This design was run with a modified .lib file in place of the original IHP SG13G2 PDK's. Gate delays, capacitances and power were changed (see the excerpt below), so these are not the results of the original IHP SG13G2. The PDK's .lef, .gds and wire RC files are unchanged.

### config.mk
export PLATFORM = ihp-sg13g2
export DESIGN_NAME = violation_event_logger
export DESIGN_NICKNAME = d
export VERILOG_FILES = /design/src/rtl/violation_event_logger.sv
export SDC_FILE = /design/constraint.sdc
export NUM_CORES = 1
export LEC_CHECK = 0
export ABC_AREA = 0
export BUFFER_PORTS_ARGS = -buffer_cell sg13g2_buf_1
export CAP_MARGIN = 25
export CORE_MARGIN = 22
export CORE_UTILIZATION = 45
export DETAILED_ROUTE_END_ITERATION = 8
export LIB_FILES = /design/modified/sg13g2_stdcell_typ_1p20V_25C.lib
export PLACE_DENSITY = 0.67
export SYNTH_ARGS = -nofsm -noshare
export SYNTH_HDL_FRONTEND = slang
export SYNTH_SLANG_ARGS = --single-unit
export TNS_END_PERCENT = 5
### constraint.sdc
create_clock -name clk -period 1.85 [get_ports clk]
set_input_delay 0.185 -clock clk [delete_from_list [all_inputs] [get_ports clk]]
set_output_delay 0.185 -clock clk [all_outputs]
set_load 0.02 [all_outputs]
### src/rtl/violation_event_logger.sv
// violation_event_logger: mode-gated violation detector with timestamped FWFT event FIFO.
// Define VIOL_LOGGER_EDGE_ONLY_EN to detect only rising edges of chk_sig.
module violation_event_logger #(
  parameter int DEPTH = 8,
  parameter int TS_W  = 16,
  parameter int CNT_W = 8
) (
  input  logic             clk,
  input  logic             rst_n,
  input  logic             chk_sig,
  input  logic             cmd_valid,
  input  logic [1:0]       cmd_code,
  output logic [1:0]       mode,
  output logic             viol_pulse,
  output logic             evt_valid,
  input  logic             evt_ready,
  output logic [TS_W-1:0]  evt_ts,
  output logic [CNT_W-1:0] viol_count,
  output logic             overflow,
  input  logic             ovf_clr
);
  localparam int AW = $clog2(DEPTH);
  typedef enum logic [1:0] {OFF = 2'b00, ON = 2'b01, FROZEN = 2'b10} mode_t;
  mode_t state, state_nx, saved, saved_nx;
  logic [TS_W-1:0] ts;
  logic [TS_W-1:0] mem [DEPTH];
  logic [AW:0] wptr, rptr;
  logic detect, empty, full, pop, push, drop;
  always_ff @(posedge clk or negedge rst_n)
    if (!rst_n) begin
      state <= OFF;
      saved <= OFF;
    end else begin
      state <= state_nx;
      saved <= saved_nx;
    end
  always_comb begin
    state_nx = state;
    saved_nx = saved;
    if (cmd_valid)
      case (cmd_code)
        2'b00: begin
          state_nx = OFF;
          saved_nx = OFF;
        end
        2'b01: state_nx = ON;
        2'b10: begin
          state_nx = FROZEN;
          saved_nx = (state == FROZEN) ? saved : state;
        end
        default: state_nx = (state == FROZEN) ? saved : state;
      endcase
  end
`ifdef VIOL_LOGGER_EDGE_ONLY_EN
  logic chk_prev;
  always_ff @(posedge clk or negedge rst_n)
    if (!rst_n) chk_prev <= 1'b0;
    else        chk_prev <= chk_sig;
  assign detect = (state == ON) && chk_sig && !chk_prev;
`else
  assign detect = (state == ON) && chk_sig;
`endif
  assign mode  = state;
  assign empty = (wptr == rptr);
  assign full  = (wptr[AW] != rptr[AW]) && (wptr[AW-1:0] == rptr[AW-1:0]);
  assign pop   = !empty && evt_ready;
  // a full FIFO still accepts a push when the head leaves in the same cycle
  assign push  = detect && (!full || pop);
  assign drop  = detect && full && !pop;
  assign evt_valid = !empty;
  assign evt_ts    = empty ? '0 : mem[rptr[AW-1:0]];
  always_ff @(posedge clk)
    if (push) mem[wptr[AW-1:0]] <= ts;
  always_ff @(posedge clk or negedge rst_n)
    if (!rst_n) begin
      ts         <= '0;
      wptr       <= '0;
      rptr       <= '0;
      viol_pulse <= 1'b0;
      viol_count <= '0;
      overflow   <= 1'b0;
    end else begin
      ts         <= (state == FROZEN) ? ts : ts + TS_W'(1);
      wptr       <= push ? wptr + (AW+1)'(1) : wptr;
      rptr       <= pop ? rptr + (AW+1)'(1) : rptr;
      viol_pulse <= detect;
      viol_count <= (detect && viol_count != '1) ? viol_count + CNT_W'(1) : viol_count;
      overflow   <= drop ? 1'b1 : ovf_clr ? 1'b0 : overflow;
    end
endmodule

### ihp-sg13g2_excerpts/config.mk
# Excerpt of ihp-sg13g2/config.mk
# A value set with ?= is a default, which the design's own settings replace.
export DONT_USE_CELLS += \
sg13g2_lgcp_1 \
sg13g2_sighold \
sg13g2_slgcp_1 \
sg13g2_dfrbp_2
export IO_PLACER_V ?= Metal2
export IO_PLACER_H ?= Metal3
export CORE_MARGIN ?= 17.5
export PLACE_DENSITY ?= 0.65
export MIN_ROUTING_LAYER    ?= Metal2
export MAX_ROUTING_LAYER    ?= Metal5
### ihp-sg13g2_excerpts/tech.lef
# Excerpt of ihp-sg13g2/lef/sg13g2_tech.lef
LAYER Metal2
  TYPE ROUTING ;
  DIRECTION VERTICAL ;
  PITCH 0.48 ;
  WIDTH 0.20 ;
END Metal2
LAYER Metal3
  TYPE ROUTING ;
  DIRECTION HORIZONTAL ;
  PITCH 0.42 ;
  WIDTH 0.20 ;
END Metal3
LAYER Metal4
  TYPE ROUTING ;
  DIRECTION VERTICAL ;
  PITCH 0.48 ;
  WIDTH 0.20 ;
END Metal4
LAYER Metal5
  TYPE ROUTING ;
  DIRECTION HORIZONTAL ;
  PITCH 0.42 ;
  WIDTH 0.20 ;
END Metal5
# Excerpt of ihp-sg13g2/lef/sg13g2_stdcell.lef
SITE CoreSite
  CLASS CORE ;
  SIZE 0.48 BY 3.78 ;
END CoreSite
### ihp-sg13g2_excerpts/setRC.tcl
# Excerpt of ihp-sg13g2/setRC.tcl
# Resistance in kohm and capacitance in pF, per um of wire. Final timing uses extracted values instead.
set_layer_rc -layer Metal2 -resistance 2.53519E-03 -capacitance 1.69121E-04
set_layer_rc -layer Metal3 -resistance 1.54329E-03 -capacitance 1.82832E-04
set_layer_rc -layer Metal4 -resistance 6.31424E-04 -capacitance 1.66454E-04
set_layer_rc -layer Metal5 -resistance 6.84051E-04 -capacitance 8.57431E-05
set_wire_rc -signal -resistance 2.07259E-03 -capacitance 1.73072E-04
set_wire_rc -clock -resistance 2.48603E-03 -capacitance 1.44812E-04
### ihp-sg13g2_excerpts/modified/cells.lib
/* modified .lib: these are not the original PDK's values */
/* Excerpt of the modified library that the flow read. Cells: for some kinds of gate, the type with
   the most total area after synthesis of the first run. Some cells of the worst setup path after
   synthesis of the first run are included. Some of that path's arcs have their delay table, with
   only the index points near the path's slews and loads. Where several tables fit an arc's edges,
   the slowest sets its delay; tables that set no delay on this path are left out. The other tables
   are samples, cut to their first index points. Everything else is left out. */
/* /design/modified/sg13g2_stdcell_typ_1p20V_25C.lib (modified) */
library (sg13g2_stdcell_typ_1p20V_25C) {
  delay_model : table_lookup;
  capacitive_load_unit (1,pf);
  leakage_power_unit : "1pW";
  time_unit : "1ns";
  voltage_unit : "1V";
  input_threshold_pct_fall : 50;
  input_threshold_pct_rise : 50;
  nom_voltage : 1.2;
  output_threshold_pct_fall : 50;
  output_threshold_pct_rise : 50;
  slew_lower_threshold_pct_fall : 20;
  slew_lower_threshold_pct_rise : 20;
  slew_upper_threshold_pct_fall : 80;
  slew_upper_threshold_pct_rise : 80;
  power_lut_template (POWER_7x7ds1) {
    variable_1 : input_transition_time;
    variable_2 : total_output_net_capacitance;
  }
  lu_table_template (TIMING_DELAY_7x7ds1) {
    variable_1 : input_net_transition;
    variable_2 : total_output_net_capacitance;
  }
  power_lut_template (passive_POWER_7x1ds1) {
    variable_1 : input_transition_time;
  }
  cell (sg13g2_a21oi_1) {
    area : 9.072;
    cell_leakage_power : 52.6594;
    pin (Y) {
      direction : "output";
      function : "!((A1*A2)+B1)";
    }
    pin (A1) {
      direction : "input";
      capacitance : 0.00452088;
    }
    pin (A2) {
      direction : "input";
      capacitance : 0.00457424;
    }
    pin (B1) {
      direction : "input";
      capacitance : 0.00431743;
    }
  }
  cell (sg13g2_a21oi_2) {
    area : 14.5152;
    pin (Y) {
      direction : "output";
      function : "!((A1*A2)+B1)";
      timing () {
        related_pin : "B1";
        timing_sense : negative_unate;
        timing_type : combinational;
        when : "(A1 * !A2)";
        cell_rise (TIMING_DELAY_7x7ds1) {
          index_1 ("0.0186, 0.0966");
          index_2 ("0.001, 0.0468");
          values ( \
            "0.0285414, 0.125811", \
            "0.0468986, 0.150828" \
          );
        }
      }
    }
    pin (A1) {
      direction : "input";
      capacitance : 0.00871956;
    }
    pin (A2) {
      direction : "input";
      capacitance : 0.00912042;
    }
    pin (B1) {
      direction : "input";
      capacitance : 0.00846017;
    }
  }
  cell (sg13g2_and4_1) {
    area : 14.5152;
    cell_leakage_power : 118.489;
    pin (X) {
      direction : "output";
      function : "(A*B*C*D)";
      timing () {
        related_pin : "A";
        timing_sense : positive_unate;
        timing_type : combinational;
        cell_rise (TIMING_DELAY_7x7ds1) {
          index_1 ("0.0186, 0.0966");
          index_2 ("0.001, 0.0234, 0.039");
          values ( \
            "0.0910264, 0.15732, 0.193774", \
            "0.115088, 0.18193, 0.21832" \
          );
        }
      }
    }
    pin (A) {
      direction : "input";
      capacitance : 0.00300961;
    }
    pin (B) {
      direction : "input";
      capacitance : 0.00316965;
    }
    pin (C) {
      direction : "input";
      capacitance : 0.00316381;
    }
    pin (D) {
      direction : "input";
      capacitance : 0.00317392;
    }
  }
  cell (sg13g2_buf_4) {
    area : 14.5152;
    pin (X) {
      direction : "output";
      function : "A";
      timing () {
        related_pin : "A";
        timing_sense : positive_unate;
        timing_type : combinational;
        cell_rise (TIMING_DELAY_7x7ds1) {
          index_1 ("0.0186, 0.0966, 0.174");
          index_2 ("0.001, 0.0936");
          values ( \
            "0.077949, 0.161119", \
            "0.123818, 0.208289", \
            "0.156276, 0.243467" \
          );
        }
      }
    }
    pin (A) {
      direction : "input";
      capacitance : 0.00403534;
    }
  }
  cell (sg13g2_buf_8) {
    area : 23.5872;
    cell_leakage_power : 304.784;
    pin (X) {
      direction : "output";
      function : "A";
    }
    pin (A) {
      direction : "input";
      capacitance : 0.0093367;
    }
  }
  cell (sg13g2_dfrbpq_1) {
    area : 48.9888;
    cell_leakage_power : 229.732;
    pin (Q) {
      direction : "output";
      function : "IQ";
      timing () {
        related_pin : "CLK";
        timing_sense : non_unate;
        timing_type : rising_edge;
        cell_rise (TIMING_DELAY_7x7ds1) {
          index_1 ("0.0186, 0.0966");
          index_2 ("0.0234, 0.039");
          values ( \
            "0.23928, 0.286062", \
            "0.280478, 0.327385" \
          );
        }
      }
    }
    pin (CLK) {
      direction : "input";
      capacitance : 0.00318513;
      internal_power () {
        rise_power (passive_POWER_7x1ds1) {
          index_1 ("0.0186, 0.0966");
          values ( \
            "0.0114887, 0.0110869" \
          );
        }
      }
    }
    pin (D) {
      direction : "input";
      capacitance : 0.00163256;
    }
    pin (RESET_B) {
      direction : "input";
      capacitance : 0.00584966;
    }
    ff (IQ,IQN) {
      clear : "RESET_B'";
      clocked_on : "CLK";
      next_state : "D";
    }
  }
  cell (sg13g2_inv_1) {
    area : 5.4432;
    cell_leakage_power : 35.2818;
    pin (Y) {
      direction : "output";
      function : "!(A)";
      timing () {
        related_pin : "A";
        timing_sense : negative_unate;
        timing_type : combinational;
        cell_rise (TIMING_DELAY_7x7ds1) {
          index_1 ("0.0186, 0.0966");
          index_2 ("0.001, 0.0234");
          values ( \
            "0.0178913, 0.0738603", \
            "0.0346551, 0.11082" \
          );
        }
      }
    }
    pin (A) {
      direction : "input";
      capacitance : 0.00309685;
    }
  }
  cell (sg13g2_mux4_1) {
    area : 38.1024;
    cell_leakage_power : 367.33;
    pin (X) {
      direction : "output";
      function : "(A0*(!S0*!S1))+(A1*(S0*!S1))+(A2*(!S0*S1))+(A3*(S0*S1))";
      timing () {
        related_pin : "A0";
        timing_sense : positive_unate;
        timing_type : combinational;
        cell_rise (TIMING_DELAY_7x7ds1) {
          index_1 ("0.0186, 0.0966, 0.174");
          index_2 ("0.001, 0.0234, 0.039");
          values ( \
            "0.141618, 0.22369, 0.270006", \
            "0.175559, 0.257771, 0.304104", \
            "0.203943, 0.287131, 0.333486" \
          );
        }
      }
      internal_power () {
        related_pin : "S1";
        rise_power (POWER_7x7ds1) {
          index_1 ("0.0186, 0.0966, 0.174");
          index_2 ("0.001, 0.0234");
          values ( \
            "0.00974178, 0.0101337", \
            "0.0101261, 0.0106009", \
            "0.0104824, 0.0108415" \
          );
        }
      }
    }
    pin (A0) {
      direction : "input";
      capacitance : 0.00308846;
    }
    pin (A1) {
      direction : "input";
      capacitance : 0.00306331;
    }
    pin (A2) {
      direction : "input";
      capacitance : 0.00308697;
    }
    pin (A3) {
      direction : "input";
      capacitance : 0.00315552;
    }
    pin (S0) {
      direction : "input";
      capacitance : 0.00915615;
    }
    pin (S1) {
      direction : "input";
      capacitance : 0.00557004;
    }
  }
  cell (sg13g2_nand2b_1) {
    area : 9.072;
    cell_leakage_power : 51.4472;
    pin (Y) {
      direction : "output";
      function : "!(!A_N*B)";
    }
    pin (A_N) {
      direction : "input";
      capacitance : 0.00331843;
    }
    pin (B) {
      direction : "input";
      capacitance : 0.00447755;
    }
  }
  cell (sg13g2_nand3b_1) {
    area : 12.7008;
    pin (Y) {
      direction : "output";
      function : "!(!A_N*B*C)";
      timing () {
        related_pin : "B";
        timing_sense : negative_unate;
        timing_type : combinational;
        cell_fall (TIMING_DELAY_7x7ds1) {
          index_1 ("0.0186, 0.0966");
          index_2 ("0.001, 0.0234, 0.039");
          values ( \
            "0.050046, 0.171254, 0.254313", \
            "0.0721148, 0.201086, 0.284557" \
          );
        }
      }
    }
    pin (A_N) {
      direction : "input";
      capacitance : 0.00328939;
    }
    pin (B) {
      direction : "input";
      capacitance : 0.00440017;
    }
    pin (C) {
      direction : "input";
      capacitance : 0.00442496;
    }
  }
  cell (sg13g2_nor3_1) {
    area : 9.072;
    cell_leakage_power : 39.9353;
    pin (Y) {
      direction : "output";
      function : "!(A+B+C)";
      timing () {
        related_pin : "A";
        timing_sense : negative_unate;
        timing_type : combinational;
        cell_rise (TIMING_DELAY_7x7ds1) {
          index_1 ("0.0186, 0.0966, 0.174");
          index_2 ("0.001, 0.0234, 0.039");
          values ( \
            "0.0583426, 0.209458, 0.313228", \
            "0.0777784, 0.230268, 0.334364", \
            "0.089582, 0.246759, 0.351017" \
          );
        }
      }
    }
    pin (A) {
      direction : "input";
      capacitance : 0.00451647;
    }
    pin (B) {
      direction : "input";
      capacitance : 0.00453339;
    }
    pin (C) {
      direction : "input";
      capacitance : 0.00434814;
    }
  }
  cell (sg13g2_o21ai_1) {
    area : 9.072;
    cell_leakage_power : 93.7136;
    pin (Y) {
      direction : "output";
      function : "!((A1+A2)*B1)";
      timing () {
        related_pin : "A2";
        timing_sense : negative_unate;
        timing_type : combinational;
        cell_fall (TIMING_DELAY_7x7ds1) {
          index_1 ("0.0186, 0.0966");
          index_2 ("0.001, 0.0234");
          values ( \
            "0.0279189, 0.0949078", \
            "0.0444216, 0.119806" \
          );
        }
      }
      internal_power () {
        related_pin : "B1";
        rise_power (POWER_7x7ds1) {
          index_1 ("0.0186, 0.0966, 0.174");
          index_2 ("0.001, 0.0234, 0.039");
          values ( \
            "0.0017434, 0.00227209, 0.00226424", \
            "0.00158552, 0.00202911, 0.00206923", \
            "0.00173816, 0.0018802, 0.00202057" \
          );
        }
      }
    }
    pin (A1) {
      direction : "input";
      capacitance : 0.00448416;
    }
    pin (A2) {
      direction : "input";
      capacitance : 0.004443;
    }
    pin (B1) {
      direction : "input";
      capacitance : 0.00426881;
    }
  }
  cell (sg13g2_or3_1) {
    area : 12.7008;
    cell_leakage_power : 96.3192;
    pin (X) {
      direction : "output";
      function : "(A+B+C)";
      timing () {
        related_pin : "B";
        timing_sense : positive_unate;
        timing_type : combinational;
        cell_fall (TIMING_DELAY_7x7ds1) {
          index_1 ("0.0186, 0.0966, 0.174");
          index_2 ("0.001, 0.0234");
          values ( \
            "0.0896749, 0.142166", \
            "0.10939, 0.162069", \
            "0.124018, 0.177804" \
          );
        }
      }
    }
    pin (A) {
      direction : "input";
      capacitance : 0.00376163;
    }
    pin (B) {
      direction : "input";
      capacitance : 0.00366506;
    }
    pin (C) {
      direction : "input";
      capacitance : 0.00348447;
    }
  }
  cell (sg13g2_tiehi) {
    area : 7.2576;
    cell_leakage_power : 32.517;
    pin (L_HI) {
      direction : "output";
      function : "1";
    }
  }
  cell (sg13g2_xnor2_1) {
    area : 14.5152;
    cell_leakage_power : 91.5405;
    pin (Y) {
      direction : "output";
      function : "!(A^B)";
      timing () {
        related_pin : "A";
        timing_sense : non_unate;
        timing_type : combinational;
        cell_rise (TIMING_DELAY_7x7ds1) {
          index_1 ("0.0186, 0.0966");
          index_2 ("0.001, 0.0234, 0.039");
          values ( \
            "0.0435169, 0.149132, 0.221078", \
            "0.0655502, 0.174866, 0.247103" \
          );
        }
      }
    }
    pin (A) {
      direction : "input";
      capacitance : 0.0084889;
    }
    pin (B) {
      direction : "input";
      capacitance : 0.00768335;
    }
  }
}
(results with the modified .lib)
# After elaboration in Yosys (flattened, before gate mapping)
# Memory sizes are Yosys's and may differ from the RTL's.
# Cells that the tools add are included.
# word_totals
word_cells	44
reg_bits	38
mem_count	1
inputBits	8
ram_bits	128
# memory_table
name	words	width	rd	rd_clocked_by_memory_dff	write_ports	line_no	text
mem	8	16	1	0	1	26	logic [TS_W-1:0] mem [DEPTH];
# op_classes
eq_ne	8
reduce_logical	15
addsub	4
mux	8
# ops
operator	count
$add A16 B1 Y16 const B	1
$mux W16	1
$add A4 B1 Y4 const B	2
$add A8 B1 Y8 const B	1
$ne A8 B8 Y1 const B	1
$logic_and A1 B1 Y1	7
$pmux W2 S3	1
$eq A2 B1 Y1 const B	2
$eq A2 B2 Y1 const B	2
$eq A4 B4 Y1	1
$mux W1	4
$pmux W2 S2	1
$reduce_bool A2 Y1	2
$eq A3 B3 Y1	1
$logic_not A1 Y1	3
$logic_not A2 Y1	1
$mux W2	1
$reduce_and A2 Y1	1
$logic_or A1 B1 Y1	1
$ne A1 B1 Y1	1

# Longest topological paths before layout
# Gate-level depths: netlist of the first run.
# depth
depth_word	7
mapped_depth	8
depth_no_buf	4

# Worst setup path before layout of the first run
# Ideal clock, no wire load.
# synth_timing
kind	register -> register
from	register state[0] (netlist: mode[0])
to	memory mem[7][10]
path_stages_with_launch	8
n_path_buf	3
arrival_ns	1.087
setup_ns	0.128
t_required_ns	1.722
path_slack_ns	0.635
path_cell_list	dfrbpq_1 -> buf_4 -> nand3b_1 -> buf_4 -> or3_1 -> a21oi_2 -> buf_8 -> o21ai_1
# synth_between
elab_chain_len	5
# synth_rtl
element	line_no	text
start, declared	24	mode_t state, state_nx, saved, saved_nx;
start signal, assigned	34	state <= state_nx;
$eq A2 B1 Y1	61	assign detect = (state == ON) && chk_sig;
$logic_and A1 B1 Y1	61	
$logic_and A1 B1 Y1	68	assign push = detect && (!full || pop);
$mux W1	73	if (push) mem[wptr[AW-1:0]] <= ts;
$mux W1 (implied by the code)	73	
end, declared	26	
# Every way passes these cells.

# Final worst setup path of the first run
# layout_timing
from	register wptr[0]
to	output port evt_ts[15]
# layout_between
elab_chain_len	2
# layout_rtl
element	line_no	text
start, declared	27	logic [AW:0] wptr, rptr;
start signal, assigned	84	wptr <= push ? wptr + (AW+1)'(1) : wptr;
$eq A4 B4 Y1	64	assign empty = (wptr == rptr);
$mux W16	71	assign evt_ts = empty ? '0 : mem[rptr[AW-1:0]];
end, declared	17	output logic [TS_W-1:0] evt_ts,
# Every way passes these cells.

# The excerpt's cells in the synthesized netlist of the first run
# synth_cell_usage
cell	count	total_area_um2
dfrbpq_1	166	8132.1
o21ai_1	204	1850.7
mux4_1	32	1219.3
nor3_1	100	907.2
inv_1	109	593.3
buf_8	14	330.2
nand2b_1	36	326.6
buf_4	22	319.3
xnor2_1	21	304.8
a21oi_1	25	226.8
a21oi_2	6	87.1
or3_1	4	50.8
nand3b_1	3	38.1
and4_1	2	29.0
tiehi	1	7.3
other types (19)	188	2003.1
total	933	16425.7

# Worst setup path after synthesis of the first run, arc by arc
# Ideal clock, no wire load.
# synth_path_start
kind	register -> register
launch_clock_arrival_ns	0.0000
# synth_path_arcs
cell	pins	edges	in_slew_ns	fanout	load_pF	arc_delay_ns
dfrbpq_1	CLK to Q	rise to rise	0.0000	2	0.0242	0.2319
buf_4	A to X	rise to rise	0.1149	6	0.0273	0.1557
nand3b_1	B to Y	rise to fall	0.0524	3	0.0130	0.1261
buf_4	A to X	fall to fall	0.1189	10	0.0399	0.1481
or3_1	B to X	fall to fall	0.0522	1	0.0082	0.1152
a21oi_2	B1 to Y	fall to rise	0.0357	8	0.0455	0.1285
buf_8	A to X	rise to rise	0.1589	10	0.0469	0.1453
o21ai_1	A2 to Y	rise to fall	0.0466	1	0.0016	0.0359
# synth_path_end
arrival_ns	1.0867
t_required_ns	1.7216
path_slack_ns	0.6350

(results with the modified .lib)
==> metrics.txt, run 1 <==
# TYPE chip_impl_metric gauge
chip_impl_info{name="crit-reg2reg-launch",value="mode[0]"} 1
chip_impl_metric{name="finalWirelength",unit="mm"} 31.4
chip_impl_metric{name="cts_setup_buffers",unit=""} 0
chip_impl_metric{name="timing_worst_slew_pin_value",unit="ps"} 503
chip_impl_metric{name="number_of_nets_with_antenna_violations_after_detailed_routing",unit=""} 0
chip_impl_metric{name="design_area",unit="mm^2"} 0.0191
chip_impl_metric{name="timing.critical_path.slowest_cell_delay",unit="ps"} 300
chip_impl_metric{name="clock_sinks",unit=""} 166
chip_impl_metric{name="relSlewSlack",unit="%"} 80.0
chip_impl_metric{name="post-layout-total-power",unit="uW"} 16600
chip_impl_metric{name="grt_pass1_vias",unit=""} 7291
chip_impl_info{name="ys_dominant_reg_cell",value="sg13g2_dfrbpq_1"} 1
chip_impl_metric{name="tap_cells",unit=""} 0
chip_impl_metric{name="grt_overflow_total",unit=""} 0
chip_impl_metric{name="clk_latency",unit="ps"} 450
chip_impl_metric{name="die_y",unit="um"} 235
chip_impl_info{name="run_status",value="finished, violations left"} 1
chip_impl_info{name="worstPathCellList",value="xnor2_1 > and4_2 > buf_4 > a21oi_1 > buf_1"} 1
chip_impl_info{name="critPathCaptureType",value="output pin"} 1
chip_impl_metric{name="floorplan.core_area",unit="mm^2"} 0.0360
chip_impl_metric{name="finalCritPeriodShare",unit="%"} 91.9
chip_impl_metric{name="whs",unit="ps"} 123
chip_impl_metric{name="ys_ff_latch",unit=""} 166
chip_impl_metric{name="ys_seq_area_share",unit="%"} 49.5
chip_impl_metric{name="rrSetupSlack",unit="ps"} 200
chip_impl_info{name="violations_in_the_final_reports",value="max-fanout violations"} 1
chip_impl_metric{name="routed_wire_length_per_instance",unit="um"} 26.4
chip_impl_metric{name="yosys.cell_types.count",unit=""} 34
chip_impl_metric{name="worst_ep_required_time",unit="ps"} 1660
chip_impl_metric{name="antenna_found_initial",unit=""} 0
chip_impl_metric{name="maxCapViolCount",unit=""} 0
chip_impl_metric{name="diodes",unit=""} 0
chip_impl_metric{name="worst-r2r-cell-count",unit=""} 6
chip_impl_metric{name="track_usage",unit="%"} 7.77
chip_impl_metric{name="io-pin-count",unit=""} 37
chip_impl_metric{name="drt_pre_antenna_iters",unit=""} 5
chip_impl_metric{name="finalMaxSlewViolations",unit=""} 0
chip_impl_metric{name="final_cells",unit=""} 1191
chip_impl_info{name="synth.area.top_cells",value="sg13g2_dfrbpq_1 50%, sg13g2_o21ai_1 11%, sg13g2_mux4_1 7.4%, sg13g2_nor3_1 5.5%, sg13g2_mux2_1 3.8%"} 1
chip_impl_metric{name="post_route_drc",unit=""} 0
chip_impl_metric{name="cts_buffer_depth",unit=""} 3
chip_impl_metric{name="synth-warning-count",unit=""} 1
chip_impl_metric{name="floorplan.die_area",unit="mm^2"} 0.0553
chip_impl_metric{name="setup_viol",unit=""} 0
chip_impl_info{name="tritoncts",value="built"} 1
chip_impl_info{name="synth_top_area_cell",value="sg13g2_dfrbpq_1"} 1
chip_impl_metric{name="netlist_area",unit="mm^2"} 0.0164
chip_impl_metric{name="finalNetCount",unit=""} 1195
chip_impl_info{name="worstSetupEndpoint",value="evt_ts[15]"} 1
chip_impl_metric{name="syn_area_per_cell",unit="um^2"} 17.6
chip_impl_info{name="setup.worst_path.start",value="wptr[0]"} 1
chip_impl_metric{name="place.detailed.hpwl",unit="mm"} 23.6
chip_impl_metric{name="timing.final.crit_period",unit="ps"} 1700
chip_impl_metric{name="powerDensity",unit="mW/mm^2"} 869
chip_impl_metric{name="layout_stage_area_growth_over_the_synthesis_result",unit="%"} 16.5
chip_impl_metric{name="finish.utilization",unit="%"} 53.2
chip_impl_info{name="worst_path_max_delay_cell",value="sg13g2_dfrbpq_1"} 1
chip_impl_metric{name="critical_path_fanout_max",unit=""} 7
chip_impl_info{name="critical_path_class",value="flip-flop to output pin"} 1
chip_impl_info{name="root_buffer",value="sg13g2_buf_8"} 1
chip_impl_info{name="min-delay-path-class",value="primary input to asynchronous set/reset pin"} 1
chip_impl_metric{name="numCtsBuffers",unit=""} 49
chip_impl_metric{name="max_freq",unit="MHz"} 588
chip_impl_metric{name="placementRows",unit=""} 50
chip_impl_metric{name="h_tree_depth",unit=""} 5
chip_impl_metric{name="fin_skew",unit="ps"} 27.3
chip_impl_metric{name="final_layout_size_suffix_gt1_share",unit="%"} 7.56
chip_impl_metric{name="drt_iter0_drc",unit=""} 428
chip_impl_metric{name="power.ir.vdd_worst",unit="uV"} 11800
chip_impl_metric{name="register_clock_pin_slew_on_the_reported_worst_setup_and_hold_paths",unit="ps"} 30
chip_impl_metric{name="timing.final.hold_violations",unit=""} 0
chip_impl_info{name="worst_r2r_endpoint",value="mem[1][3]"} 1
chip_impl_metric{name="crit_arrival",unit="ps"} 1520
chip_impl_metric{name="place_congestion",unit=""} 0.530
chip_impl_metric{name="placedCellCount",unit=""} 1129
chip_impl_info{name="setup_repair_after_global_routing_missed_its_margin",value="yes"} 1
chip_impl_metric{name="fill_cells",unit=""} 1972
chip_impl_metric{name="die_width",unit="um"} 235
chip_impl_metric{name="synth_cells",unit=""} 933
chip_impl_metric{name="port_buffers",unit=""} 36
chip_impl_metric{name="first_pass_grt_wire_length",unit="mm"} 49.4
chip_impl_metric{name="fanout_violations",unit=""} 1
chip_impl_info{name="crit_path_start_kind",value="flip-flop"} 1
chip_impl_metric{name="initial_cell_density_of_the_core",unit="%"} 45.6
chip_impl_metric{name="grt_start_max_net_pins",unit=""} 17
chip_impl_metric{name="routed_via_density",unit=""} 5.91
chip_impl_metric{name="synth.top_cell.area_share",unit="%"} 49.5
chip_impl_metric{name="detailed_place.area",unit="mm^2"} 0.0174
chip_impl_metric{name="detailroute.via_count",unit=""} 7042
chip_impl_metric{name="leakagePower",unit="uW"} 0.646
-- metal layers --
metal   track usage [%]  vias to the layer above  share of wire, %  routed length (um)
Metal1                -                     3719                 -                   -
Metal2             19.0                     3145                51               16200
Metal3             12.6                      176                45               14200
Metal4            0.120                        2               3.3                1040
Metal5                0                        -            0.0095                   3
-- cell type report --
type                            count  area, um^2  share of cell area (%)
Clock buffer                       49        1500                    7.86
Multi-Input combinational cell    563        6520                    34.1
Clock inverter                      6        32.7                   0.171
Inverter                          109         593                    3.10
Timing Repair Buffer              170        1430                    7.45
Tie cell                          128         929                    4.85
Sequential cell                   166        8140                    42.5
-- placed cells by master, fill, tap and decap left out, drive strengths merged, types with 32 or more instances in the layout --
cell	count
nand2b	36
buf	212
mux2	34
nor3	101
dfrbpq	166
mux4	32
tiehi	128
inv	115
o21ai	204
nand2	45
-- flip-flops by register name, indices dropped and copies added (netlist names) --
signal / flops
mode: 2
saved: 2
ts: 16
wptr: 4
viol_count: 8
overflow: 1
viol_pulse: 1
mem: 128
rptr: 4
-- how the worst min path moves through the flow --
stage / cells past startpoint / start / end
global placement: 2 / overflow / overflow
CTS: 3 / evt_ready / rptr[1]
detailed placement: 2 / mem[0][13] / mem[0][13]
floorplan: 1 / cmd_valid / mode[1]
global route: 1 / rst_n / ts[1]
finish: 1 / rst_n / ts[1]
-- cells in the mapped netlist (3+ instances only) --
cell type and number:
sg13g2_o21ai_1 204, sg13g2_buf_1 42, sg13g2_or3_1 4, sg13g2_nand3b_1 3, sg13g2_nor2_1 9, sg13g2_and2_1 3, sg13g2_nand2_1 44, sg13g2_nor3_1 100
sg13g2_nand3_1 12, sg13g2_inv_1 109, sg13g2_nor2b_1 3, sg13g2_xor2_1 7, sg13g2_mux2_1 34, sg13g2_dfrbpq_1 166, sg13g2_buf_4 22, sg13g2_or2_1 4
sg13g2_mux4_1 32, sg13g2_a21oi_1 25, sg13g2_nand4_1 7, sg13g2_buf_8 14, sg13g2_xnor2_1 21, sg13g2_a21oi_2 6, sg13g2_buf_2 14, sg13g2_nand2b_1 36
-- worst max-delay path, delay by kind of cell (launching register included) --
| family | cells | cell delay (ps) |
|---|---|---|
| AO/OA/AOI/OAI | 1 | 50 |
| XOR/XNOR | 1 | 160 |
| buffers and inverters | 2 | 310 |
| flip-flops | 1 | 300 |
| AND/OR/NAND/NOR | 1 | 250 |
-- report_power, final --
part | total, uW | internal (uW) | switching (uW)
sequential | 7370 | 6800 | 571
combinational | 5690 | 2390 | 3300
clock | 3580 | 2300 | 1280
-- metrics by stage --
| step | setup WS, ps | setup TNS (ps) |
|---|---|---|
| after floorplan | 635 | 0 |
| after global placement | 258 | 0 |
| after detailed placement | 236 | 0 |
| after CTS | -14.2 | -41.7 |
| after global routing | -3.36 | -3.36 |
| final | 149 | 0 |
-- repair_timing --
| action | 4_1_cts | 5_1_grt |
|---|---|---|
| hold buffers | 6 | 1 |
| pin swaps | 0 | 1 |
| gates cloned | 0 | 0 |
| gates resized for setup | 5 | 22 |
| endpoints found under the setup margin | 16 | 17 |
| endpoints found under the hold margin | 5 | 2 |
-- cell families after synthesis --
group / count (synthesis) / share of synthesized area [%]
buffers and inverters: 203 / 10.7
AOI/OAI and AO/OA: 237 / 13.3
other: 1 / 0.0442
muxes: 66 / 11.2
DFF: 166 / 49.5
xor gates and xnor gates: 28 / 2.47
and+or+nand+nor: 232 / 12.7
Power figures use the tool's default switching activity.
==> run 2: changes to the inputs <==
==> constraint.sdc (replaced) <==
create_clock -name clk -period 1.85 [get_ports clk]
set_input_delay 0.0925 -clock clk [delete_from_list [all_inputs] [get_ports clk]]
set_output_delay 0.0925 -clock clk [all_outputs]
set_load 0.02 [all_outputs]
(results with the modified .lib)
==> metrics.txt, run 2 (synthesis results as in run 1) <==
# TYPE chip_impl_metric gauge
chip_impl_info{name="run_status",value="finished, violations left"} 1
chip_impl_info{name="violations_in_the_final_reports",value="max-fanout violations"} 1
chip_impl_metric{name="post-layout-total-power",unit="uW"} 16600
chip_impl_info{name="root_buffer",value="sg13g2_buf_8"} 1
chip_impl_metric{name="numCtsBuffers",unit=""} 49
chip_impl_metric{name="worst_ep_required_time",unit="ps"} 1760
chip_impl_metric{name="metal4RoutedLength",unit="mm"} 1.44
chip_impl_metric{name="placementRows",unit=""} 50
chip_impl_metric{name="track_usage",unit="%"} 7.75
chip_impl_metric{name="drt_iter0_drc",unit=""} 390
chip_impl_metric{name="place.detailed.hpwl",unit="mm"} 23.7
chip_impl_metric{name="maxCapViolCount",unit=""} 0
chip_impl_metric{name="finalCritPeriodShare",unit="%"} 93.0
chip_impl_metric{name="timing_worst_slew_pin_value",unit="ps"} 512
chip_impl_metric{name="leakagePower",unit="uW"} 0.643
chip_impl_metric{name="number_of_nets_with_antenna_violations_after_detailed_routing",unit=""} 0
chip_impl_info{name="setup_repair_after_global_routing_missed_its_margin",value="no"} 1
chip_impl_metric{name="totalNegativeSetupSlack",unit="ps"} 0
chip_impl_metric{name="place_congestion",unit=""} 0.515
chip_impl_metric{name="final_layout_size_suffix_gt1_share",unit="%"} 7.15
chip_impl_metric{name="finalWirelength",unit="mm"} 31.5
chip_impl_info{name="critPathCaptureType",value="output pin"} 1
chip_impl_info{name="min-delay-path-class",value="primary input to asynchronous set/reset pin"} 1
chip_impl_metric{name="crit_arrival",unit="ps"} 1630
chip_impl_metric{name="powerDensity",unit="mW/mm^2"} 867
chip_impl_metric{name="finalMaxSlewViolations",unit=""} 0
chip_impl_metric{name="h_tree_depth",unit=""} 5
chip_impl_metric{name="metal3RoutedLength",unit="mm"} 14.3
chip_impl_metric{name="floorplan.core_area",unit="mm^2"} 0.0360
chip_impl_metric{name="post_route_drc",unit=""} 0
chip_impl_info{name="tritoncts",value="built"} 1
chip_impl_metric{name="cts_setup_buffers",unit=""} 0
chip_impl_metric{name="fin_skew",unit="ps"} 29.4
chip_impl_metric{name="timing.final.hold_violations",unit=""} 0
chip_impl_metric{name="antenna_found_initial",unit=""} 0
chip_impl_metric{name="clk_latency",unit="ps"} 450
chip_impl_metric{name="drt_pre_antenna_iters",unit=""} 6
chip_impl_metric{name="routed_via_density",unit=""} 6.00
chip_impl_metric{name="finish.utilization",unit="%"} 53.0
chip_impl_metric{name="die_y",unit="um"} 235
chip_impl_metric{name="register_clock_pin_slew_on_the_reported_worst_setup_and_hold_paths",unit="ps"} 30
chip_impl_metric{name="layout_stage_area_growth_over_the_synthesis_result",unit="%"} 16.2
chip_impl_metric{name="diodes",unit=""} 0
chip_impl_metric{name="setup_viol",unit=""} 0
chip_impl_metric{name="io-pin-count",unit=""} 37
chip_impl_metric{name="fanout_violations",unit=""} 1
chip_impl_metric{name="max_freq",unit="MHz"} 581
chip_impl_metric{name="relSlewSlack",unit="%"} 79.6
chip_impl_info{name="layout_common_cells",value="204 x sg13g2_o21ai_1, 166 x sg13g2_dfrbpq_1, 134 x sg13g2_buf_1"} 1
chip_impl_metric{name="routedLengthmetal2",unit="mm"} 15.8
chip_impl_metric{name="power.ir.vdd_worst",unit="uV"} 27300
chip_impl_metric{name="detailroute.via_count",unit=""} 7139
chip_impl_metric{name="grt_pass1_vias",unit=""} 7227
chip_impl_metric{name="timing.final.crit_period",unit="ps"} 1720
chip_impl_metric{name="grt_overflow_total",unit=""} 0
chip_impl_info{name="critical_path_class",value="flip-flop to output pin"} 1
chip_impl_metric{name="rrSetupSlack",unit="ps"} 220
chip_impl_metric{name="initial_cell_density_of_the_core",unit="%"} 45.6
chip_impl_metric{name="critical_path_fanout_max",unit=""} 7
chip_impl_metric{name="largest_reg_flops",unit=""} 128
chip_impl_info{name="layout.cells.most_common",value="sg13g2_o21ai_1"} 1
chip_impl_metric{name="fill_cells",unit=""} 1997
chip_impl_metric{name="cts_buffer_depth",unit=""} 3
chip_impl_metric{name="tap_cells",unit=""} 0
chip_impl_metric{name="die_width",unit="um"} 235
chip_impl_info{name="crit_path_start_kind",value="flip-flop"} 1
chip_impl_metric{name="port_buffers",unit=""} 36
chip_impl_metric{name="routed_wire_length_per_instance",unit="um"} 26.5
chip_impl_metric{name="floorplan.die_area",unit="mm^2"} 0.0553
chip_impl_metric{name="grt_start_max_net_pins",unit=""} 17
chip_impl_metric{name="finalNetCount",unit=""} 1193
chip_impl_metric{name="clock_sinks",unit=""} 166
chip_impl_metric{name="first_pass_grt_wire_length",unit="mm"} 49.0
==> run 2: layer usage <==
metal   vias up  GRT usage, %  share of wire [%]
Metal1     3715             -                  -
Metal2     3194          18.8                 50
Metal3      228          12.7                 45
Metal4        2         0.160                4.6
Metal5        -             0               0.10
==> run 2: area by class of cell <==
cell class / instances / area, um^2 / share of cell area [%]
Sequential cell: 166 / 8130 / 42.6
Clock inverter: 6 / 32.7 / 0.171
Multi-Input combinational cell: 563 / 6520 / 34.2
Inverter: 109 / 593 / 3.11
Clock buffer: 49 / 1500 / 7.88
Tie cell: 128 / 929 / 4.87
Timing Repair Buffer: 168 / 1380 / 7.22
==> run 2: metrics by stage <==
stage | instance area (um^2) | instances | hold WS (ps) | setup WS (ps)
4_1_cts | 19100 | 1189 | 64.0 | -32.8
5_1_grt | 19100 | 1189 | 56.8 | 17.3
6_report | 19100 | 1189 | 62.2 | 130
3_5_place_dp | 17400 | 1127 | 242 | 204
3_3_place_gp | 17400 | 1127 | 232 | 241
2_1_floorplan | 17300 | 1060 | 158 | 635
==> run 2: worst paths after layout <==
path	start	endpoint	cells after the start
setup / recovery	rptr[0]	evt_ts[1]	6
hold / removal	rst_n	viol_count[7]	1
setup reg to reg	mode[0]	mem[4][4]	7
hold reg to reg	saved[1]	saved[1]	2
max in group asynchronous	rst_n	ts[10]	3
min in group clk	chk_sig	mem[0][7]	5
==> run 2: worst max-delay path: stages, from the launching register on <==
cell             delay, ps
sg13g2_dfrbpq_1        220
sg13g2_buf_2           180
sg13g2_buf_1           230
sg13g2_mux4_1          300
sg13g2_nand2b_1         70
sg13g2_a21oi_1          70
sg13g2_buf_1           130
==> run 2: power by group <==
part,internal [uW],switching (uW)
combinational,2320,3250
sequential,6800,584
clock,2300,1290
total,11400,5130
==> run 2: repair_timing <==
item	in CTS	in global routing
pin swaps	0	0
endpoints found under the hold margin	9	0
hold buffers	7	0
gates resized for setup	7	6
setup endpoints to repair	15	25
==> run 3: changes to the inputs <==
- ABC_AREA: 0 -> 1
- PLACE_DENSITY: 0.67 -> 0.68
(results with the modified .lib)
==> metrics.txt, run 3 <==
# TYPE chip_impl_metric gauge
chip_impl_metric{name="finalCritPeriodShare",unit="%"} 94.3
chip_impl_metric{name="die_y",unit="um"} 221
chip_impl_info{name="setup_repair_after_global_routing_missed_its_margin",value="yes"} 1
chip_impl_metric{name="rrSetupSlack",unit="ps"} 300
chip_impl_info{name="setup.worst_path.start",value="rptr[1]"} 1
chip_impl_info{name="synth.cells.most_frequent",value="166 x sg13g2_dfrbpq_1, 163 x sg13g2_o21ai_1, 141 x sg13g2_nand2_1, 72 x sg13g2_inv_1, 43 x sg13g2_a21oi_1"} 1
chip_impl_info{name="critical_path_class",value="flip-flop to output pin"} 1
chip_impl_info{name="layout_common_cells",value="165 x sg13g2_dfrbpq_1, 163 x sg13g2_o21ai_1, 141 x sg13g2_nand2_1"} 1
chip_impl_metric{name="fin_skew",unit="ps"} 21.8
chip_impl_metric{name="timing.final.crit_period",unit="ps"} 1740
chip_impl_metric{name="p_sw",unit="uW"} 3880
chip_impl_metric{name="netlist_area",unit="mm^2"} 0.0142
chip_impl_metric{name="routed_via_density",unit=""} 5.72
chip_impl_info{name="synth_top_area_cell",value="sg13g2_dfrbpq_1"} 1
chip_impl_metric{name="worst-r2r-cell-count",unit=""} 7
chip_impl_metric{name="final_cells",unit=""} 1092
chip_impl_info{name="worst_r2r_endpoint",value="overflow"} 1
chip_impl_metric{name="number_of_nets_with_antenna_violations_after_detailed_routing",unit=""} 0
chip_impl_metric{name="max_freq",unit="MHz"} 573
chip_impl_metric{name="floorplan.die_area",unit="mm^2"} 0.0490
chip_impl_metric{name="metal3RoutedLength",unit="mm"} 11.8
chip_impl_metric{name="power.ir.vdd_worst",unit="uV"} 13400
chip_impl_metric{name="clockPowerShare",unit="%"} 26.8
chip_impl_info{name="crit-reg2reg-launch",value="mode[1]"} 1
chip_impl_info{name="worstPathCellList",value="inv_2 > nor2_2 > inv_2 > buf_4 > nor2b_1 > nor3_1 > a221oi_1 > buf_2"} 1
chip_impl_info{name="critPathCaptureType",value="output pin"} 1
chip_impl_info{name="tritoncts",value="built"} 1
chip_impl_metric{name="powerDensity",unit="mW/mm^2"} 785
chip_impl_metric{name="port_buffers",unit=""} 36
chip_impl_metric{name="grt_overflow_total",unit=""} 0
chip_impl_metric{name="routedLengthmetal2",unit="mm"} 13.5
chip_impl_metric{name="finalNetCount",unit=""} 1096
chip_impl_metric{name="relSlewSlack",unit="%"} 86.2
chip_impl_metric{name="fanout_violations",unit=""} 1
chip_impl_info{name="cell_with_the_most_instances_after_synthesis",value="sg13g2_dfrbpq_1"} 1
chip_impl_metric{name="power.combinational.fraction",unit="%"} 24.2
chip_impl_metric{name="synth_cells",unit=""} 817
chip_impl_metric{name="internal_power",unit="uW"} 9500
chip_impl_info{name="synth.area.top_cells",value="sg13g2_dfrbpq_1 57%, sg13g2_o21ai_1 10%, sg13g2_nand2_1 7.2%, sg13g2_buf_8 4.5%, sg13g2_inv_1 2.8%"} 1
chip_impl_metric{name="numCtsBuffers",unit=""} 49
chip_impl_metric{name="final_layout_size_suffix_gt1_share",unit="%"} 8.61
chip_impl_metric{name="ys_ff_latch",unit=""} 166
chip_impl_metric{name="switching_share",unit="%"} 29.0
chip_impl_info{name="run_status",value="finished, violations left"} 1
chip_impl_metric{name="critical_path_fanout_max",unit=""} 8
chip_impl_metric{name="diodes",unit=""} 0
chip_impl_metric{name="totalNegativeSetupSlack",unit="ps"} 0
chip_impl_metric{name="leakagePower",unit="uW"} 0.518
chip_impl_metric{name="crit_arrival",unit="ps"} 1650
chip_impl_metric{name="maxCapViolCount",unit=""} 0
chip_impl_metric{name="place.detailed.hpwl",unit="mm"} 19.5
chip_impl_info{name="crit_path_start_kind",value="flip-flop"} 1
chip_impl_metric{name="worst_ep_required_time",unit="ps"} 1760
chip_impl_metric{name="ys_seq_area_share",unit="%"} 57.4
chip_impl_metric{name="antenna_found_initial",unit=""} 0
chip_impl_metric{name="global_route.usage.metal2",unit="%"} 19.0
chip_impl_info{name="critPathMostFrequentCell",value="sg13g2_inv_2"} 1
chip_impl_metric{name="whs",unit="ps"} 38.4
chip_impl_metric{name="placedCellCount",unit=""} 1029
chip_impl_metric{name="synth-warning-count",unit=""} 1
chip_impl_metric{name="finalMaxSlewViolations",unit=""} 0
chip_impl_info{name="worst_path_max_delay_cell",value="sg13g2_dfrbpq_1"} 1
chip_impl_metric{name="syn_area_per_cell",unit="um^2"} 17.3
chip_impl_metric{name="floorplan.core_area",unit="mm^2"} 0.0308
chip_impl_metric{name="cts_buffer_depth",unit=""} 3
chip_impl_metric{name="track_usage",unit="%"} 7.50
chip_impl_metric{name="metal4RoutedLength",unit="mm"} 1.34
chip_impl_metric{name="finalWirelength",unit="mm"} 26.7
chip_impl_metric{name="groute.layer.metal4.usage",unit="%"} 0
chip_impl_metric{name="cts_setup_buffers",unit=""} 0
chip_impl_metric{name="h_tree_depth",unit=""} 5
chip_impl_metric{name="largest_reg_flops",unit=""} 128
chip_impl_metric{name="setup_viol",unit=""} 0
chip_impl_metric{name="drt_pre_antenna_iters",unit=""} 4
chip_impl_info{name="busiest_layer",value="Metal2"} 1
chip_impl_metric{name="register_clock_pin_slew_on_the_reported_worst_setup_and_hold_paths",unit="ps"} 30
chip_impl_metric{name="timing.critical_path.slowest_cell_delay",unit="ps"} 270
chip_impl_metric{name="share_seq_of_total_power",unit="%"} 49.1
chip_impl_metric{name="tap_cells",unit=""} 0
chip_impl_info{name="violations_in_the_final_reports",value="max-fanout violations"} 1
chip_impl_info{name="root_buffer",value="sg13g2_buf_8"} 1
chip_impl_metric{name="grt_start_max_net_pins",unit=""} 17
chip_impl_metric{name="timing_worst_slew_pin_value",unit="ps"} 346
chip_impl_metric{name="drt_iter0_drc",unit=""} 398
chip_impl_metric{name="placementRows",unit=""} 46
chip_impl_info{name="ys_dominant_reg_cell",value="sg13g2_dfrbpq_1"} 1
chip_impl_metric{name="routed_wire_length_per_instance",unit="um"} 24.5
chip_impl_metric{name="initial_cell_density_of_the_core",unit="%"} 46.0
chip_impl_metric{name="post_route_drc",unit=""} 0
chip_impl_metric{name="timing.final.hold_violations",unit=""} 0
chip_impl_metric{name="post-layout-total-power",unit="uW"} 13400
chip_impl_metric{name="clk_latency",unit="ps"} 440
chip_impl_metric{name="detailroute.via_count",unit=""} 6251
chip_impl_metric{name="place_congestion",unit=""} 0.481
chip_impl_metric{name="yosys.cell_types.count",unit=""} 31
chip_impl_metric{name="clock_sinks",unit=""} 166
chip_impl_info{name="min-delay-path-class",value="primary input to asynchronous set/reset pin"} 1
chip_impl_metric{name="layout_stage_area_growth_over_the_synthesis_result",unit="%"} 20.3
chip_impl_metric{name="synth.top_cell.area_share",unit="%"} 57.4
chip_impl_metric{name="first_pass_grt_wire_length",unit="mm"} 41.7
chip_impl_metric{name="metal3_usage",unit="%"} 11.8
chip_impl_metric{name="grt_pass1_vias",unit=""} 6220
chip_impl_info{name="layout.cells.most_common",value="sg13g2_dfrbpq_1"} 1
chip_impl_metric{name="io-pin-count",unit=""} 37
chip_impl_metric{name="die_width",unit="um"} 221
## run 3: cell types whose count changed after synthesis, moves of 13 or more
cell | previous run | this run
sg13g2_buf_1 | 42 | 12
sg13g2_nor2_1 | 9 | 28
sg13g2_nand2_1 | 44 | 141
sg13g2_mux4_1 | 32 | 0
sg13g2_nor2b_1 | 3 | 33
sg13g2_mux2_1 | 34 | 4
sg13g2_buf_8 | 14 | 27
sg13g2_nand2b_1 | 36 | 1
sg13g2_a21oi_1 | 25 | 43
sg13g2_buf_4 | 22 | 1
sg13g2_nor3_1 | 100 | 20
sg13g2_inv_1 | 109 | 72
sg13g2_o21ai_1 | 204 | 163
sg13g2_a22oi_1 | 1 | 17
## run 3: worst max path at each step
stage / endpoint / slack (ps)
3_5_place_dp: evt_ts[9] / 210
3_3_place_gp: evt_ts[9] / 220
5_1_grt: evt_ts[9] / -10
2_1_floorplan: wptr[3] / 640
6_report: evt_ts[9] / 110
4_1_cts: evt_ts[15] / -0.5
## run 3: stage by stage
step           instance area, um^2  utilization, %  setup slack (ps)
4_1_cts                      17000            55.1            -0.488
2_1_floorplan                15100               -               639
3_5_place_dp                 15300            49.6               214
5_1_grt                      17000            55.3             -12.7
3_3_place_gp                 15300            49.6               219
6_report                     17000            55.3               106
## run 3: cell type report
class / instances / area (um^2)
Timing Repair Buffer: 139 / 1190
Inverter: 73 / 405
Clock buffer: 49 / 1500
Fill cell: 1690 / 13800
Clock inverter: 6 / 32.7
Tie cell: 128 / 929
Sequential cell: 166 / 8130
Multi-Input combinational cell: 531 / 4840
## run 3: cells by family (layout without fill, tap and decap cells)
kind of cell    Yosys count  in the layout  share of synthesized area [%]
mux                       4              4                          0.512
buf+inv                 119            267                           8.42
xor+xnor                 20             20                           2.05
compound gates          231            231                           15.3
other cells               1            128                         0.0512
simple gates            276            276                           16.3
flops                   166            166                           57.4
## run 3: critical path, delay by kind of cell, from the launching register on
family          cells  cell delay (ps)
simple gates        3              260
flops               1              270
buf+inv             4              570
compound gates      1              120
## run 3: power groups by stage
stage	Combinational [uW]	Clock [uW]	Sequential (uW)
after floorplan	2280	0	6530
after global placement	3060	0	6590
after detailed placement	3100	0	6610
after CTS	3180	3610	6560
after global routing	3550	3780	6620
final	3230	3580	6570
## run 3: repair_timing
item	CTS	global route
hold endpoints to repair	6	0
hold buffers	8	0
pin swaps	0	1
setup endpoints to repair	14	12
resized for setup	18	18
## run 3: per-layer routing
layer / share of wire (%) / up-vias
Metal5: 0.23 / -
Metal4: 5.0 / 2
Metal3: 44 / 150
Metal2: 51 / 2815
Metal1: - / 3284
